==> src/rtl/debug_overlay_renderer_if.sv <==
`default_nettype none
// ============================================================================
//  Module   : debug_overlay_renderer_if
//  Purpose  : Pixel-position, register-snapshot and colour signals shared by
//             the debug overlay renderer and whatever drives/consumes it.
//  Revision : 1.0 - initial release
// ============================================================================
interface debug_overlay_renderer_if #(
    parameter int REG_COUNT  = 16,
    parameter int DATA_WIDTH = 16
);
    logic [10:0]                      x;
    logic [10:0]                      y;
    logic                             frameStart;
    logic [REG_COUNT*DATA_WIDTH-1:0]  registerValue;
    logic                             pageNext;
    logic                             freeze;
    logic [2:0]                       r;
    logic [2:0]                       g;
    logic [2:0]                       b;
    logic [3:0]                       page;

    modport master (
        output x, y, frameStart, registerValue, pageNext, freeze,
        input  r, g, b, page
    );

    modport slave (
        input  x, y, frameStart, registerValue, pageNext, freeze,
        output r, g, b, page
    );
endinterface
`default_nettype wire

==> src/rtl/debug_overlay_renderer.sv <==
`default_nettype none
// ============================================================================
//  Module   : debug_overlay_renderer
//  Purpose  : Draws a paged hex dump of a register bank as an 8x16-character
//             panel over live video, highlighting values that changed since
//             the previous captured frame. Two-stage pixel pipeline.
//  Revision : 1.0 - initial release
// ============================================================================
module debug_overlay_renderer #(
    parameter int REG_COUNT  = 16,
    parameter int DATA_WIDTH = 16,
    parameter int PAGE_ROWS  = 8,
    parameter int ORIGIN_X   = 200,
    parameter int ORIGIN_Y   = 240
) (
    input  logic                      clk,
    input  logic                      rst,
    debug_overlay_renderer_if.slave   bus
);
    localparam int         c_NIBBLES   = DATA_WIDTH / 4;
    localparam int         c_NUM_PAGES = (REG_COUNT + PAGE_ROWS - 1) / PAGE_ROWS;
    localparam logic [3:0] c_LAST_PAGE = 4'(c_NUM_PAGES - 1);
    localparam int         c_PANEL_W   = 8 * (2 + c_NIBBLES);
    localparam int         c_PANEL_H   = 16 * PAGE_ROWS;

    // Seven-segment style hex glyphs in an 8x16 cell: segments live on
    // rows 1/7/14 and columns 1/6, leaving a one-pixel gutter around each.
    function automatic logic glyph_px(input logic [3:0] nib,
                                      input logic [3:0] row,
                                      input logic [2:0] col);
        logic [6:0] s;
        logic       top, mid, bot, upper, lower, hspan, left, right;
        case (nib)
            4'h0: s = 7'h3F;  4'h1: s = 7'h06;  4'h2: s = 7'h5B;  4'h3: s = 7'h4F;
            4'h4: s = 7'h66;  4'h5: s = 7'h6D;  4'h6: s = 7'h7D;  4'h7: s = 7'h07;
            4'h8: s = 7'h7F;  4'h9: s = 7'h6F;  4'hA: s = 7'h77;  4'hB: s = 7'h7C;
            4'hC: s = 7'h39;  4'hD: s = 7'h5E;  4'hE: s = 7'h79;  default: s = 7'h71;
        endcase
        top   = (row == 4'd1);
        mid   = (row == 4'd7);
        bot   = (row == 4'd14);
        upper = (row >= 4'd1) && (row <= 4'd7);
        lower = (row >= 4'd7) && (row <= 4'd14);
        hspan = (col >= 3'd1) && (col <= 3'd6);
        left  = (col == 3'd1);
        right = (col == 3'd6);
        return (s[0] && top && hspan)   || (s[1] && right && upper) ||
               (s[2] && right && lower) || (s[3] && bot && hspan)   ||
               (s[4] && left && lower)  || (s[5] && left && upper)  ||
               (s[6] && mid && hspan);
    endfunction

    logic [DATA_WIDTH-1:0] r_snap [REG_COUNT];
    logic [REG_COUNT-1:0]  r_changed;
    logic                  r_shown;     // panel stays blank until the first frameStart after reset
    logic [3:0]            r_page;
    logic                  r_pending;

    logic                  r_s1_en;
    logic [3:0]            r_s1_nib;
    logic [3:0]            r_s1_grow;
    logic [2:0]            r_s1_gcol;
    logic                  r_s1_chg;

    logic [2:0]            r_r, r_g, r_b;

    logic [10:0]           w_dx, w_dy;
    logic [7:0]            w_col;
    logic [6:0]            w_row;
    logic [7:0]            w_reg_idx;
    logic                  w_in_panel, w_on_screen, w_reg_ok;
    logic [DATA_WIDTH-1:0] w_val;
    logic                  w_chg, w_glyph, w_s1_en, w_lit;
    logic [3:0]            w_nib;

    // Snapshot capture and page stepping, both only at frame start.
    // A pageNext arriving on the frameStart cycle belongs to the new frame.
    always_ff @(posedge clk or negedge rst) begin
        if (!rst) begin
            for (int k = 0; k < REG_COUNT; k++) r_snap[k] <= '0;
            r_changed <= '0;
            r_shown   <= 1'b0;
            r_page    <= 4'd0;
            r_pending <= 1'b0;
        end else if (bus.frameStart) begin
            r_shown <= 1'b1;
            if (!bus.freeze) begin
                for (int k = 0; k < REG_COUNT; k++) begin
                    r_snap[k]    <= bus.registerValue[k*DATA_WIDTH +: DATA_WIDTH];
                    r_changed[k] <= (bus.registerValue[k*DATA_WIDTH +: DATA_WIDTH] != r_snap[k]);
                end
            end
            if (r_pending) r_page <= (r_page == c_LAST_PAGE) ? 4'd0 : r_page + 4'd1;
            r_pending <= bus.pageNext;
        end else if (bus.pageNext) begin
            r_pending <= 1'b1;
        end
    end

    assign w_dx        = bus.x - 11'(ORIGIN_X);
    assign w_dy        = bus.y - 11'(ORIGIN_Y);
    assign w_col       = w_dx[10:3];
    assign w_row       = w_dy[10:4];
    assign w_in_panel  = (bus.x >= 11'(ORIGIN_X)) && (w_dx < 11'(c_PANEL_W)) &&
                         (bus.y >= 11'(ORIGIN_Y)) && (w_dy < 11'(c_PANEL_H));
    assign w_on_screen = (bus.x < 11'd640) && (bus.y < 11'd480);
    assign w_reg_idx   = 8'(32'(r_page) * PAGE_ROWS + 32'(w_row));
    assign w_reg_ok    = (w_reg_idx < 8'(REG_COUNT));

    // Character decode: column 0 is the register index, column 1 a gap,
    // the rest are value nibbles with the most significant one leftmost.
    always_comb begin
        w_val   = '0;
        w_chg   = 1'b0;
        w_glyph = 1'b0;
        w_nib   = w_reg_idx[3:0];
        for (int k = 0; k < REG_COUNT; k++) begin
            if (w_reg_idx == 8'(k)) begin
                w_val = r_snap[k];
                w_chg = r_changed[k];
            end
        end
        if (w_col == 8'd0) w_glyph = 1'b1;
        for (int n = 0; n < c_NIBBLES; n++) begin
            if (w_col == 8'(c_NIBBLES + 1 - n)) begin
                w_glyph = 1'b1;
                w_nib   = w_val[n*4 +: 4];
            end
        end
    end

    assign w_s1_en = w_in_panel && w_on_screen && w_reg_ok && w_glyph && r_shown;

    // Stage 1: register the character/glyph-cell decode.
    always_ff @(posedge clk or negedge rst) begin
        if (!rst) begin
            r_s1_en   <= 1'b0;
            r_s1_nib  <= 4'd0;
            r_s1_grow <= 4'd0;
            r_s1_gcol <= 3'd0;
            r_s1_chg  <= 1'b0;
        end else begin
            r_s1_en   <= w_s1_en;
            r_s1_nib  <= w_nib;
            r_s1_grow <= w_dy[3:0];
            r_s1_gcol <= w_dx[2:0];
            r_s1_chg  <= w_chg;
        end
    end

    assign w_lit = r_s1_en && glyph_px(r_s1_nib, r_s1_grow, r_s1_gcol);

    // Stage 2: glyph lookup and colour; changed registers draw in yellow.
    always_ff @(posedge clk or negedge rst) begin
        if (!rst) begin
            r_r <= 3'd0;
            r_g <= 3'd0;
            r_b <= 3'd0;
        end else begin
            r_r <= w_lit ? 3'd7 : 3'd0;
            r_g <= w_lit ? 3'd7 : 3'd0;
            r_b <= (w_lit && !r_s1_chg) ? 3'd7 : 3'd0;
        end
    end

    assign bus.r    = r_r;
    assign bus.g    = r_g;
    assign bus.b    = r_b;
    assign bus.page = r_page;
endmodule
`default_nettype wire

==> src/flat_wrapper.sv <==
// flat-port wrapper written by rule: the top's interface ports become plain ports
module debug_overlay_renderer_flat 
#(
    parameter int REG_COUNT  = 16,
    parameter int DATA_WIDTH = 16,
    parameter int PAGE_ROWS  = 8,
    parameter int ORIGIN_X   = 200,
    parameter int ORIGIN_Y   = 240
)
  (clk, rst, bus_x, bus_y, bus_frameStart, bus_registerValue, bus_pageNext, bus_freeze, bus_r, bus_g, bus_b, bus_page);
  debug_overlay_renderer_if #(.REG_COUNT(REG_COUNT), .DATA_WIDTH(DATA_WIDTH)) bus_i ();
  input  logic clk;
  input  logic rst;
  input wire logic [$bits(bus_i.x)-1:0] bus_x;
  input wire logic [$bits(bus_i.y)-1:0] bus_y;
  input wire logic [$bits(bus_i.frameStart)-1:0] bus_frameStart;
  input wire logic [$bits(bus_i.registerValue)-1:0] bus_registerValue;
  input wire logic [$bits(bus_i.pageNext)-1:0] bus_pageNext;
  input wire logic [$bits(bus_i.freeze)-1:0] bus_freeze;
  output wire logic [$bits(bus_i.r)-1:0] bus_r;
  output wire logic [$bits(bus_i.g)-1:0] bus_g;
  output wire logic [$bits(bus_i.b)-1:0] bus_b;
  output wire logic [$bits(bus_i.page)-1:0] bus_page;
  assign bus_i.x = bus_x;
  assign bus_i.y = bus_y;
  assign bus_i.frameStart = bus_frameStart;
  assign bus_i.registerValue = bus_registerValue;
  assign bus_i.pageNext = bus_pageNext;
  assign bus_i.freeze = bus_freeze;
  assign bus_r = bus_i.r;
  assign bus_g = bus_i.g;
  assign bus_b = bus_i.b;
  assign bus_page = bus_i.page;
  debug_overlay_renderer #(.REG_COUNT(REG_COUNT), .DATA_WIDTH(DATA_WIDTH), .PAGE_ROWS(PAGE_ROWS), .ORIGIN_X(ORIGIN_X), .ORIGIN_Y(ORIGIN_Y)) u_core (.clk(clk), .rst(rst), .bus(bus_i));
endmodule
==> config.mk <==
export PLATFORM = ihp-sg13g2
export DESIGN_NAME = debug_overlay_renderer_flat
export DESIGN_NICKNAME = d
export VERILOG_FILES = /design/src/rtl/debug_overlay_renderer_if.sv /design/src/rtl/debug_overlay_renderer.sv /design/src/flat_wrapper.sv
export SDC_FILE = /design/constraint.sdc
export NUM_CORES = 1
export LEC_CHECK = 0
export BUFFER_PORTS_ARGS = -buffer_cell sg13g2_buf_2
export CORE_ASPECT_RATIO = 0.75
export CORE_MARGIN = 17
export CORE_UTILIZATION = 50
export CTS_CLUSTER_DIAMETER = 80
export CTS_CLUSTER_SIZE = 5
export DETAILED_ROUTE_END_ITERATION = 8
export PLACE_DENSITY = 0.79
export SYNTH_ARGS = -nofsm -noshare
export SYNTH_HDL_FRONTEND = slang
export SYNTH_SLANG_ARGS = --single-unit
==> constraint.sdc <==
create_clock -name clk -period 2.1 [get_ports clk]
set_clock_uncertainty 0.2 [all_clocks]
set_input_delay 0.105 -clock clk [delete_from_list [all_inputs] [get_ports clk]]
set_output_delay 0.105 -clock clk [all_outputs]
set_load 0.005 [all_outputs]
==> results.json, run 1 <==
{
  "tap-cell-count": 0,
  "synth_cells": 1494,
  "area_growth_pct": 36.7,
  "clock.fmax_ghz": 0.501,
  "yosysWarnings": 1,
  "vias": 15500,
  "tns_ns": 0,
  "hold_path_depth": 2,
  "finalWirelength_mm": 90.3,
  "worst_slew_pin_slew_ns": 0.418,
  "rsz0062_at_grt": "false",
  "timing.slew.headroom": 0.833,
  "powerDensity_mw_per_mm2": 470,
  "dp.cells": 1853,
  "arrival_ns": 1.99,
  "start_util": 0.512,
  "root_buffer": "buf_16",
  "drtPass1Iterations": 5,
  "multi_input_area_mm2": 0.0145,
  "worstSetupPathType": "register to register",
  "post_drt_wl_per_cell_um": 40.9,
  "outcome": "complete, but fails checks",
  "ios": 296,
  "min_period_ns": 1.99,
  "ys_seq_area_frac": 0.477,
  "place.gp.congestion": 0.600,
  "cts_tree": "built",
  "cts_made_buffers": 76,
  "period_share": 0.950,
  "grt_max_degree": 17,
  "clk_pin_slew_worst_paths_ns": 0.02,
  "die_h_um": 246,
  "grt_util_all_layers": 0.148,
  "r2r_slack_ns": 0.11,
  "drc": 0,
  "drt_iter0_drc": 1444,
  "finalHoldViolCount": 0,
  "hold_path.class": "primary input to register",
  "worstRegToRegCells": 8,
  "peakVddDrop_mv": 10.8,
  "synthFlopType": "dfrbpq_1",
  "dieArea_mm2": 0.0781,
  "clock_path_buffers": 3,
  "drv_fanout": 1,
  "grt_remaining_overflow": 0,
  "drive_above_1_share": 0.186,
  "wl_metal2_mm": 41.8,
  "nets": 2485,
  "fin_cells": 2207,
  "die_w_um": 317,
  "clock-sinks": 293,
  "worstPathMaxFanout": 8,
  "insertion_delay_ns": 0.31,
  "cp-start-kind": "register",
  "synth.distinct_cells": 36,
  "metal3_length_mm": 40.0,
  "port_buffers": 295,
  "grt_pass1_vias": 15700,
  "finalSetupViolCount": 0,
  "worstSetupEndpointType": "register",
  "cp_data_required_time_ns": 2.09,
  "syn-num-nets": 1777,
  "final_antenna_net_count": 0,
  "n_fill_cell": 2356,
  "h-tree-depth": 4,
  "synth_area_mm2": 0.0301,
  "antenna_found_initial": 0,
  "regArea_mm2": 0.0144,
  "finalMaxSlewViolations": 0,
  "row_count": 55,
  "grt_pass1_wl_mm": 130,
  "coreArea_mm2": 0.0588,
  "syn_area_per_cell_um2": 20.1,
  "power_leakage_uw": 1.54,
  "diodes": 0,
  "maxCapViolations": 0,
  "top_layer": "Metal5",
  "ys_ff_latch": 293,
  "wl_metal4_mm": 7.41,
  "violations": "max-fanout violations",
  "ctsResizeCount": 0,
  "dp_hpwl_mm": 66.4,
  "vias_per_cell": 7.01
}
cells in the final DEF, fill, tap and decap left out, types with 13 or more instances in the layout:
| master | instances |
|---|---|
| buf_16 | 81 |
| nor2_1 | 35 |
| a21oi_1 | 24 |
| nor2b_1 | 13 |
| buf_1 | 159 |
| xnor2_1 | 261 |
| dfrbpq_1 | 293 |
| nand4_1 | 77 |
| nor4_1 | 22 |
| nand3_1 | 30 |
| dlygate4sd3_1 | 271 |
| nand2_1 | 54 |
| inv_1 | 16 |
| o21ai_1 | 43 |
| nor3_1 | 16 |
| buf_2 | 307 |
| mux2_1 | 304 |
| and2_1 | 22 |
| a221oi_1 | 26 |
| a22oi_1 | 70 |
kinds of logic (layout without fill, tap and decap cells):
family,count (synthesis),after routing,synth area share
muxes,304,304,0.183
and+or+nand+nor,336,336,0.111
xor gates and xnor gates,264,264,0.127
AOI/OAI and AO/OA,172,172,0.0618
buffers and inverters,125,838,0.0390
DFF,293,293,0.477
final cells by class:
cell class                      count  share of cell area
Multi-Input combinational cell   1076               0.354
Sequential cell                   293               0.349
Timing Repair Buffer              741               0.206
Clock buffer                       81              0.0894
Inverter                           14             0.00185
Clock inverter                      2            0.000265
path summary, 6_finish.rpt:
path / startpoint / to
max: u_core.bus.page[3] / u_core.r_s1_nib[3]
min reg2reg: u_core.r_changed[5] / u_core.r_changed[5]
min: bus_y[2] / u_core.r_s1_grow[2]
max reg2reg: u_core.bus.page[3] / u_core.r_s1_nib[3]
max in group asynchronous: rst / u_core.r_snap[85]
min in group asynchronous: rst / u_core.r_snap[202]
worst max-delay path, cell delays in order, from the launching register on:
cell	delay (ns)
dfrbpq_1	0.17
or4_1	0.34
or2_1	0.27
buf_1	0.14
nor3_2	0.26
and2_1	0.16
a221oi_1	0.06
a221oi_1	0.16
a21o_1	0.10
registers in the layout (all words and copies together), names as in the netlist:
register	flops
u_core.r_snap	256
u_core.r_changed	16
u_core.bus.page	4
u_core.r_s1_grow	4
u_core.r_s1_nib	4
u_core.r_s1_gcol	3
u_core.bus.b	1
u_core.bus.r	1
u_core.r_pending	1
u_core.r_s1_chg	1
u_core.r_s1_en	1
u_core.r_shown	1
layer usage:
layer   vias up  global-route usage
Metal5        -             0.00486
Metal1     7057                   -
Metal4       70              0.0180
Metal3      980               0.236
Metal2     7369               0.347
Yosys cell counts, types with 8 or more instances:
master    number  area, um2
nor2b_1       13        118
inv_1         14       76.2
a21o_1         9        114
a22oi_1       70        759
o21ai_1       43        390
nand4_1       77        838
dfrbpq_1     293      14400
mux2_1       304       5520
a221oi_1      26        377
nand3b_1      11        140
and2_1        22        200
nor2_1        35        254
xnor2_1      261       3790
buf_2         19        172
nand3_1       30        272
nand2b_1       9       81.6
buf_4         12        174
buf_8          8        189
buf_1         71        515
nor4_1        22        240
nand2_1       54        392
a21oi_1       24        218
or2_1         11       99.8
nor3_1        16        145
where the power goes:
part	total [uW]	internal [uW]	switching [uW]
combinational	2430	1400	1030
clock	7830	5590	2240
sequential	9070	8400	675
total	19300	15400	3950
stage by stage:
step / power [uW] / instance area (um2) / utilization / hold WS (ns) / worst slack, ns
2_1_floorplan: 10200 / 30100 / - / -0.0628 / 0.331
3_3_place_gp: 11000 / 33000 / 0.562 / -0.00306 / 0.0901
3_5_place_dp: 11100 / 33000 / 0.562 / -0.00404 / 0.0396
4_1_cts: 19100 / 41100 / 0.700 / 0.0171 / 0.159
5_1_grt: 19700 / 41100 / 0.700 / 0.0251 / 0.0292
6_report: 19300 / 41100 / 0.700 / 0.0594 / 0.106
what timing repair did:
| action | CTS | global route |
|---|---|---|
| endpoints found under the hold margin | 287 | 0 |
| hold buffers | 271 | 0 |
| setup buffers | 0 | 0 |
Note: power is estimated with default switching activity, not from simulation.
==> run 2: changes to the inputs <==
--- a/config.mk
+++ b/config.mk
@@ -7,7 +7,7 @@
 export LEC_CHECK = 0
 export BUFFER_PORTS_ARGS = -buffer_cell sg13g2_buf_2
 export CORE_ASPECT_RATIO = 0.75
-export CORE_MARGIN = 17
+export CORE_MARGIN = 25
 export CORE_UTILIZATION = 50
 export CTS_CLUSTER_DIAMETER = 80
 export CTS_CLUSTER_SIZE = 5
==> constraint.sdc (replaced) <==
create_clock -name clk -period 1.91 [get_ports clk]
set_clock_uncertainty 0.2 [all_clocks]
set_input_delay 0.0955 -clock clk [delete_from_list [all_inputs] [get_ports clk]]
set_output_delay 0.0955 -clock clk [all_outputs]
set_load 0.005 [all_outputs]
==> results.json, run 2 (same netlist as run 1, synthesis figures left out) <==
{
  "worstPathMaxFanout": 8,
  "n_fill_cell": 2332,
  "cp_data_required_time_ns": 1.87,
  "area_growth_pct": 37.6,
  "ios": 296,
  "wl_metal2_mm": 42.8,
  "clock.fmax_ghz": 0.519,
  "r2r-end": "u_core.r_s1_nib[2]",
  "violations": "max-fanout violations, negative setup slack",
  "drc": 0,
  "metal3_length_mm": 41.6,
  "place.gp.congestion": 0.634,
  "finalWirelength_mm": 91.5,
  "grt_max_degree": 17,
  "hold_path.class": "primary input to register",
  "peakVddDrop_mv": 10.6,
  "worstRegToRegCells": 8,
  "min_period_ns": 1.93,
  "period_share": 1.01,
  "worstSetupEndpointType": "register",
  "setup_ws_ns": -0.0177,
  "grt_remaining_overflow": 0,
  "dieArea_mm2": 0.0874,
  "root_buffer": "buf_16",
  "hold_end": "u_core.r_snap[242]",
  "cts_tree": "built",
  "drtPass1Iterations": 8,
  "hold_path_depth": 4,
  "worst_slew_pin_slew_ns": 0.338,
  "drt_iter0_drc": 1190,
  "grt_pass1_wl_mm": 130,
  "grt_util_all_layers": 0.133,
  "post_drt_wl_per_cell_um": 41.1,
  "clock-sinks": 293,
  "holdCritStartpoint": "bus_freeze",
  "grt_pass1_vias": 15700,
  "timing.slew.headroom": 0.865,
  "drive_above_1_share": 0.197,
  "start_util": 0.512,
  "critical_path.slowest_cell": "or4_2",
  "final_antenna_net_count": 0,
  "regMostFlops": "u_core.r_snap",
  "finalHoldViolCount": 0,
  "finalMaxSlewViolations": 0,
  "clock_path_buffers": 3,
  "nets": 2505,
  "fin_cells": 2226,
  "layout_common_cells": "buf_2 (319), mux2_1 (304), dfrbpq_1 (292), dlygate4sd3_1 (273), xnor2_1 (261)",
  "drv_fanout": 1,
  "coreArea_mm2": 0.0588,
  "final_common_cell": "buf_2",
  "whs_ns": 0.0498,
  "diodes": 0,
  "finalSetupViolCount": 1,
  "regArea_mm2": 0.0144,
  "top_regs": "u_core.r_snap: 256 flops, u_core.r_changed: 16 flops",
  "tap-cell-count": 0,
  "power_leakage_uw": 1.53,
  "cp-start-kind": "register",
  "die_h_um": 262,
  "dp_hpwl_mm": 68.2,
  "cts_made_buffers": 76,
  "worstSetupPathType": "register to register",
  "insertion_delay_ns": 0.31,
  "wl_metal4_mm": 6.47,
  "row_count": 55,
  "port_buffers": 295,
  "clk_pin_slew_worst_paths_ns": 0.02,
  "antenna_found_initial": 0,
  "multi_input_area_mm2": 0.0146,
  "vias_per_cell": 6.92,
  "rsz0062_at_grt": "true",
  "r2r_slack_ns": -0.02,
  "largest_reg_flops": 256,
  "vias": 15400,
  "maxCapViolations": 0,
  "cp_cell_sequence": "or4_2 -> nor4_2 -> and2_2 -> a22oi_1 -> nand4_1 -> or4_1 -> nand3_1 -> a221oi_1",
  "max_stage_delay_ns": 0.34,
  "h-tree-depth": 4,
  "powerDensity_mw_per_mm2": 513,
  "arrival_ns": 1.89,
  "outcome": "complete, but fails checks",
  "die_w_um": 333,
  "r2r_start": "u_core.bus.page[3]",
  "dp.cells": 1861
}
[run 2: critical path, delay by kind of cell (launching register included)]
family | cells | cell delay (ns)
simple gates | 6 | 1.15
compound gates | 2 | 0.25
flops | 1 | 0.17
[run 2: worst max-delay path by stage]
stage	startpoint	to	slack (ns)	cells after the start
final	u_core.bus.page[3]	u_core.r_s1_nib[2]	-0.02	8
after global routing	u_core.bus.page[3]	u_core.r_s1_nib[0]	-0.03	8
after CTS	u_core.bus.page[2]	u_core.r_s1_nib[2]	0.005	9
after detailed placement	bus_y[5]	u_core.r_s1_nib[1]	-0.03	11
after global placement	bus_y[5]	u_core.r_s1_nib[1]	-0.02	11
after floorplan	u_core.bus.page[2]	u_core.r_s1_nib[1]	0.14	12
[run 2: power breakdown]
group	internal, uW	switching, uW
Combinational	1550	1150
Clock	6140	2450
Sequential	9230	710
[run 2: area by class of cell]
| cell class | instances | share of cell area |
|---|---|---|
| Multi-Input combinational cell | 1076 | 0.352 |
| Sequential cell | 293 | 0.347 |
| Timing Repair Buffer | 761 | 0.210 |
| Clock buffer | 81 | 0.0888 |
| Inverter | 14 | 0.00184 |
| Clock inverter | 1 | 0.000175 |
[run 2: what timing repair did]
action                                 CTS  global route
hold buffers                           273             0
endpoints found under the hold margin  300             0
setup buffers                            0            10
setup endpoints to repair                3             4
gates resized for setup                  1            14
pin swaps                                2             5
[run 2: metal layers]
| layer | global-route usage | part of all wire | vias up |
|---|---|---|---|
| Metal1 | - | - | 7080 |
| Metal2 | 0.310 | 0.47 | 7415 |
| Metal3 | 0.218 | 0.45 | 874 |
| Metal4 | 0.0116 | 0.071 | 42 |
| Metal5 | 0.00128 | 0.0066 | - |
[run 2: through the flow]
| step | TNS (ns) | worst slack, ns | utilization | instance area [um2] | power, uW |
|---|---|---|---|---|---|
| final | -0.0177 | -0.0177 | 0.704 | 41400 | 21200 |
| after global routing | -0.0695 | -0.0258 | 0.704 | 41400 | 21700 |
| after CTS | 0 | 0.00529 | 0.702 | 41300 | 21000 |
| after detailed placement | -0.0343 | -0.0299 | 0.563 | 33100 | 12200 |
| after global placement | -0.0201 | -0.0201 | 0.563 | 33100 | 12100 |
| after floorplan | 0 | 0.141 | - | 30100 | 11200 |
==> run 3: changes to the inputs <==
--- a/config.mk
+++ b/config.mk
@@ -5,6 +5,7 @@
 export SDC_FILE = /design/constraint.sdc
 export NUM_CORES = 1
 export LEC_CHECK = 0
+export ABC_AREA = 1
 export BUFFER_PORTS_ARGS = -buffer_cell sg13g2_buf_2
 export CORE_ASPECT_RATIO = 0.75
 export CORE_MARGIN = 25
==> results.json, run 3 <==
{
  "dieArea_mm2": 0.0875,
  "syn-num-nets": 2013,
  "critPathBufInv": 5,
  "syn_area_per_cell_um2": 17.4,
  "post_drt_wl_per_cell_um": 41.3,
  "dp_slack_ns": -0.225,
  "finalWirelength_mm": 107,
  "synth.distinct_cells": 34,
  "hold_path.class": "register to register",
  "synth_cells": 1730,
  "cts_tree": "built",
  "clk_pin_slew_worst_paths_ns": 0.02,
  "ios": 296,
  "yosysWarnings": 1,
  "vias": 18200,
  "final_common_cell": "buf_2",
  "fin_cells": 2590,
  "start_util": 0.512,
  "worstSetupEndpointType": "register",
  "regMostFlops": "u_core.r_snap",
  "synthFlopType": "dfrbpq_1",
  "final_area_mm2": 0.0426,
  "grt_util_metal4": 0.0323,
  "grt_util_all_layers": 0.155,
  "insertion_delay_ns": 0.31,
  "grt_pass1_vias": 17400,
  "antenna_found_initial": 0,
  "drt_iter0_drc": 1923,
  "maxCapViolations": 0,
  "h-tree-depth": 4,
  "coreArea_mm2": 0.0588,
  "metal3_length_mm": 44.3,
  "die_w_um": 333,
  "use_metal3": 0.233,
  "top_regs": "u_core.r_snap: 256 flops, u_core.r_changed: 16 flops",
  "ys_top_cells_by_count": "dfrbpq_1 (293), nand2_1 (204), mux2_1 (182)",
  "setup_ws_ns": -0.272,
  "worstSetupPathType": "register to register",
  "post_dp_cell_area_mm2": 0.0340,
  "cp_data_required_time_ns": 1.90,
  "die_h_um": 263,
  "synth_top_cell_by_area": "dfrbpq_1",
  "max_stage_delay_ns": 0.18,
  "cp_cell_sequence": "inv_2 -> nand3b_1 -> nor2b_1 -> buf_1 -> nand3_1 -> nor2b_2 -> nand3_1 -> buf_2 -> nor2_2 -> buf_2 -> buf_1 -> a22oi_1 -> nand2_2 -> nor2_2 -> nand2_2 -> nand3_1 -> nand2_2 -> nand2_2 -> nand2_2",
  "row_count": 55,
  "worstPathMaxFanout": 4,
  "finalSetupViolCount": 5,
  "ys_seq_area_frac": 0.477,
  "finalMaxSlewViolations": 0,
  "cp_top_family": "simple AND/OR/NAND/NOR gates",
  "area_growth_pct": 41.4,
  "cp_common_cell": "nand2_2",
  "period_share": 1.14,
  "power_leakage_uw": 1.48,
  "cts_made_buffers": 76,
  "arrival_ns": 2.17,
  "dp_hpwl_mm": 75.4,
  "drv_fanout": 1,
  "final_antenna_net_count": 0,
  "cp-start-kind": "register",
  "yosys-top-cells-area": "dfrbpq_1 (48%), mux2_1 (11%), xor2_1 (6.0%), nand2_1 (4.9%), xnor2_1 (4.8%)",
  "largest_reg_flops": 256,
  "dp.cells": 2196,
  "min_period_ns": 2.18,
  "grt_pass1_wl_mm": 150,
  "worst_slew_pin_slew_ns": 0.372,
  "grt_remaining_overflow": 0,
  "ys_ff_latch": 293,
  "layout_common_cells": "buf_2 (337), dfrbpq_1 (291), dlygate4sd3_1 (270), buf_1 (226), nand2_1 (195)",
  "metal2_usage": 0.367,
  "rsz0062_at_grt": "true",
  "synth_top_area_share": 0.477,
  "vias_per_cell": 7.03,
  "nets": 2869,
  "drtPass1Iterations": 7,
  "clock_path_buffers": 3,
  "wl_metal2_mm": 47.2,
  "violations": "max-fanout violations, negative setup slack",
  "outcome": "complete, but fails checks",
  "peakVddDrop_mv": 13.2,
  "synth_area_mm2": 0.0301,
  "drc": 0,
  "top_usage_layer": "Metal2",
  "clock.fmax_ghz": 0.458,
  "powerDensity_mw_per_mm2": 500,
  "diodes": 0,
  "finalHoldViolCount": 0,
  "tap-cell-count": 0,
  "clock-sinks": 293,
  "grt_max_degree": 17,
  "place.gp.congestion": 0.652,
  "wl_metal4_mm": 14.1,
  "whs_ns": 0.0459,
  "yosysMostFrequentCell": "dfrbpq_1",
  "timing.slew.headroom": 0.852,
  "port_buffers": 295,
  "drive_above_1_share": 0.209,
  "root_buffer": "buf_16",
  "critical_path.slowest_cell": "dfrbpq_2"
}
run 3: where the power goes:
group	switching (uW)	internal (uW)	total, uW
sequential	720	9180	9900
clock	2550	6140	8700
combinational	1240	1440	2680
run 3: timing repair:
action | 4_1_cts | 5_1_grt
pin swaps | 11 | 21
hold buffers | 270 | 0
gates resized for setup | 26 | 30
endpoints found under the hold margin | 287 | 0
setup endpoints to repair | 5 | 6
setup buffers | 31 | 23
gates cloned | 0 | 0
run 3: routing by layer:
layer / part of all wire / up-vias
Metal5: 0.014 / -
Metal4: 0.13 / 156
Metal3: 0.41 / 1742
Metal2: 0.44 / 8452
Metal1: - / 7846
run 3: area by class of cell:
type / instances / area (um2)
Fill cell: 2245 / 16200
Clock inverter: 1 / 7.26
Multi-Input combinational cell: 1205 / 13900
Sequential cell: 293 / 14400
Inverter: 137 / 777
Timing Repair Buffer: 873 / 9870
Clock buffer: 81 / 3670
run 3: cells by family after synthesis:
group | after synthesis | synth area share
flip-flops | 293 | 0.477
multiplexers | 182 | 0.110
AND/OR/NAND/NOR | 565 | 0.161
XOR/XNOR | 225 | 0.108
buffers and inverters | 232 | 0.0663
AO/OA/AOI/OAI | 233 | 0.0778
run 3: metrics by stage:
step	power [uW]	util	TNS (ns)
2_1_floorplan	10800	-	0
3_3_place_gp	11900	0.578	-0.404
3_5_place_dp	11900	0.578	-0.818
4_1_cts	20900	0.721	-0.493
5_1_grt	21700	0.725	-1.36
6_report	21300	0.725	-0.968
run 3: worst paths after layout:
path                       cells past startpoint                  to                from  slack (ns)
max in group asynchronous                      5  u_core.r_snap[226]                 rst        0.60
min                                            1     u_core.bus.b[1]     u_core.r_s1_chg        0.05
max reg2reg                                   19  u_core.r_s1_nib[2]  u_core.bus.page[2]       -0.27
min reg2reg                                    1     u_core.bus.b[1]     u_core.r_s1_chg        0.05
max                                           19  u_core.r_s1_nib[2]  u_core.bus.page[2]       -0.27
min in group asynchronous                      2  u_core.r_snap[177]                 rst        0.24
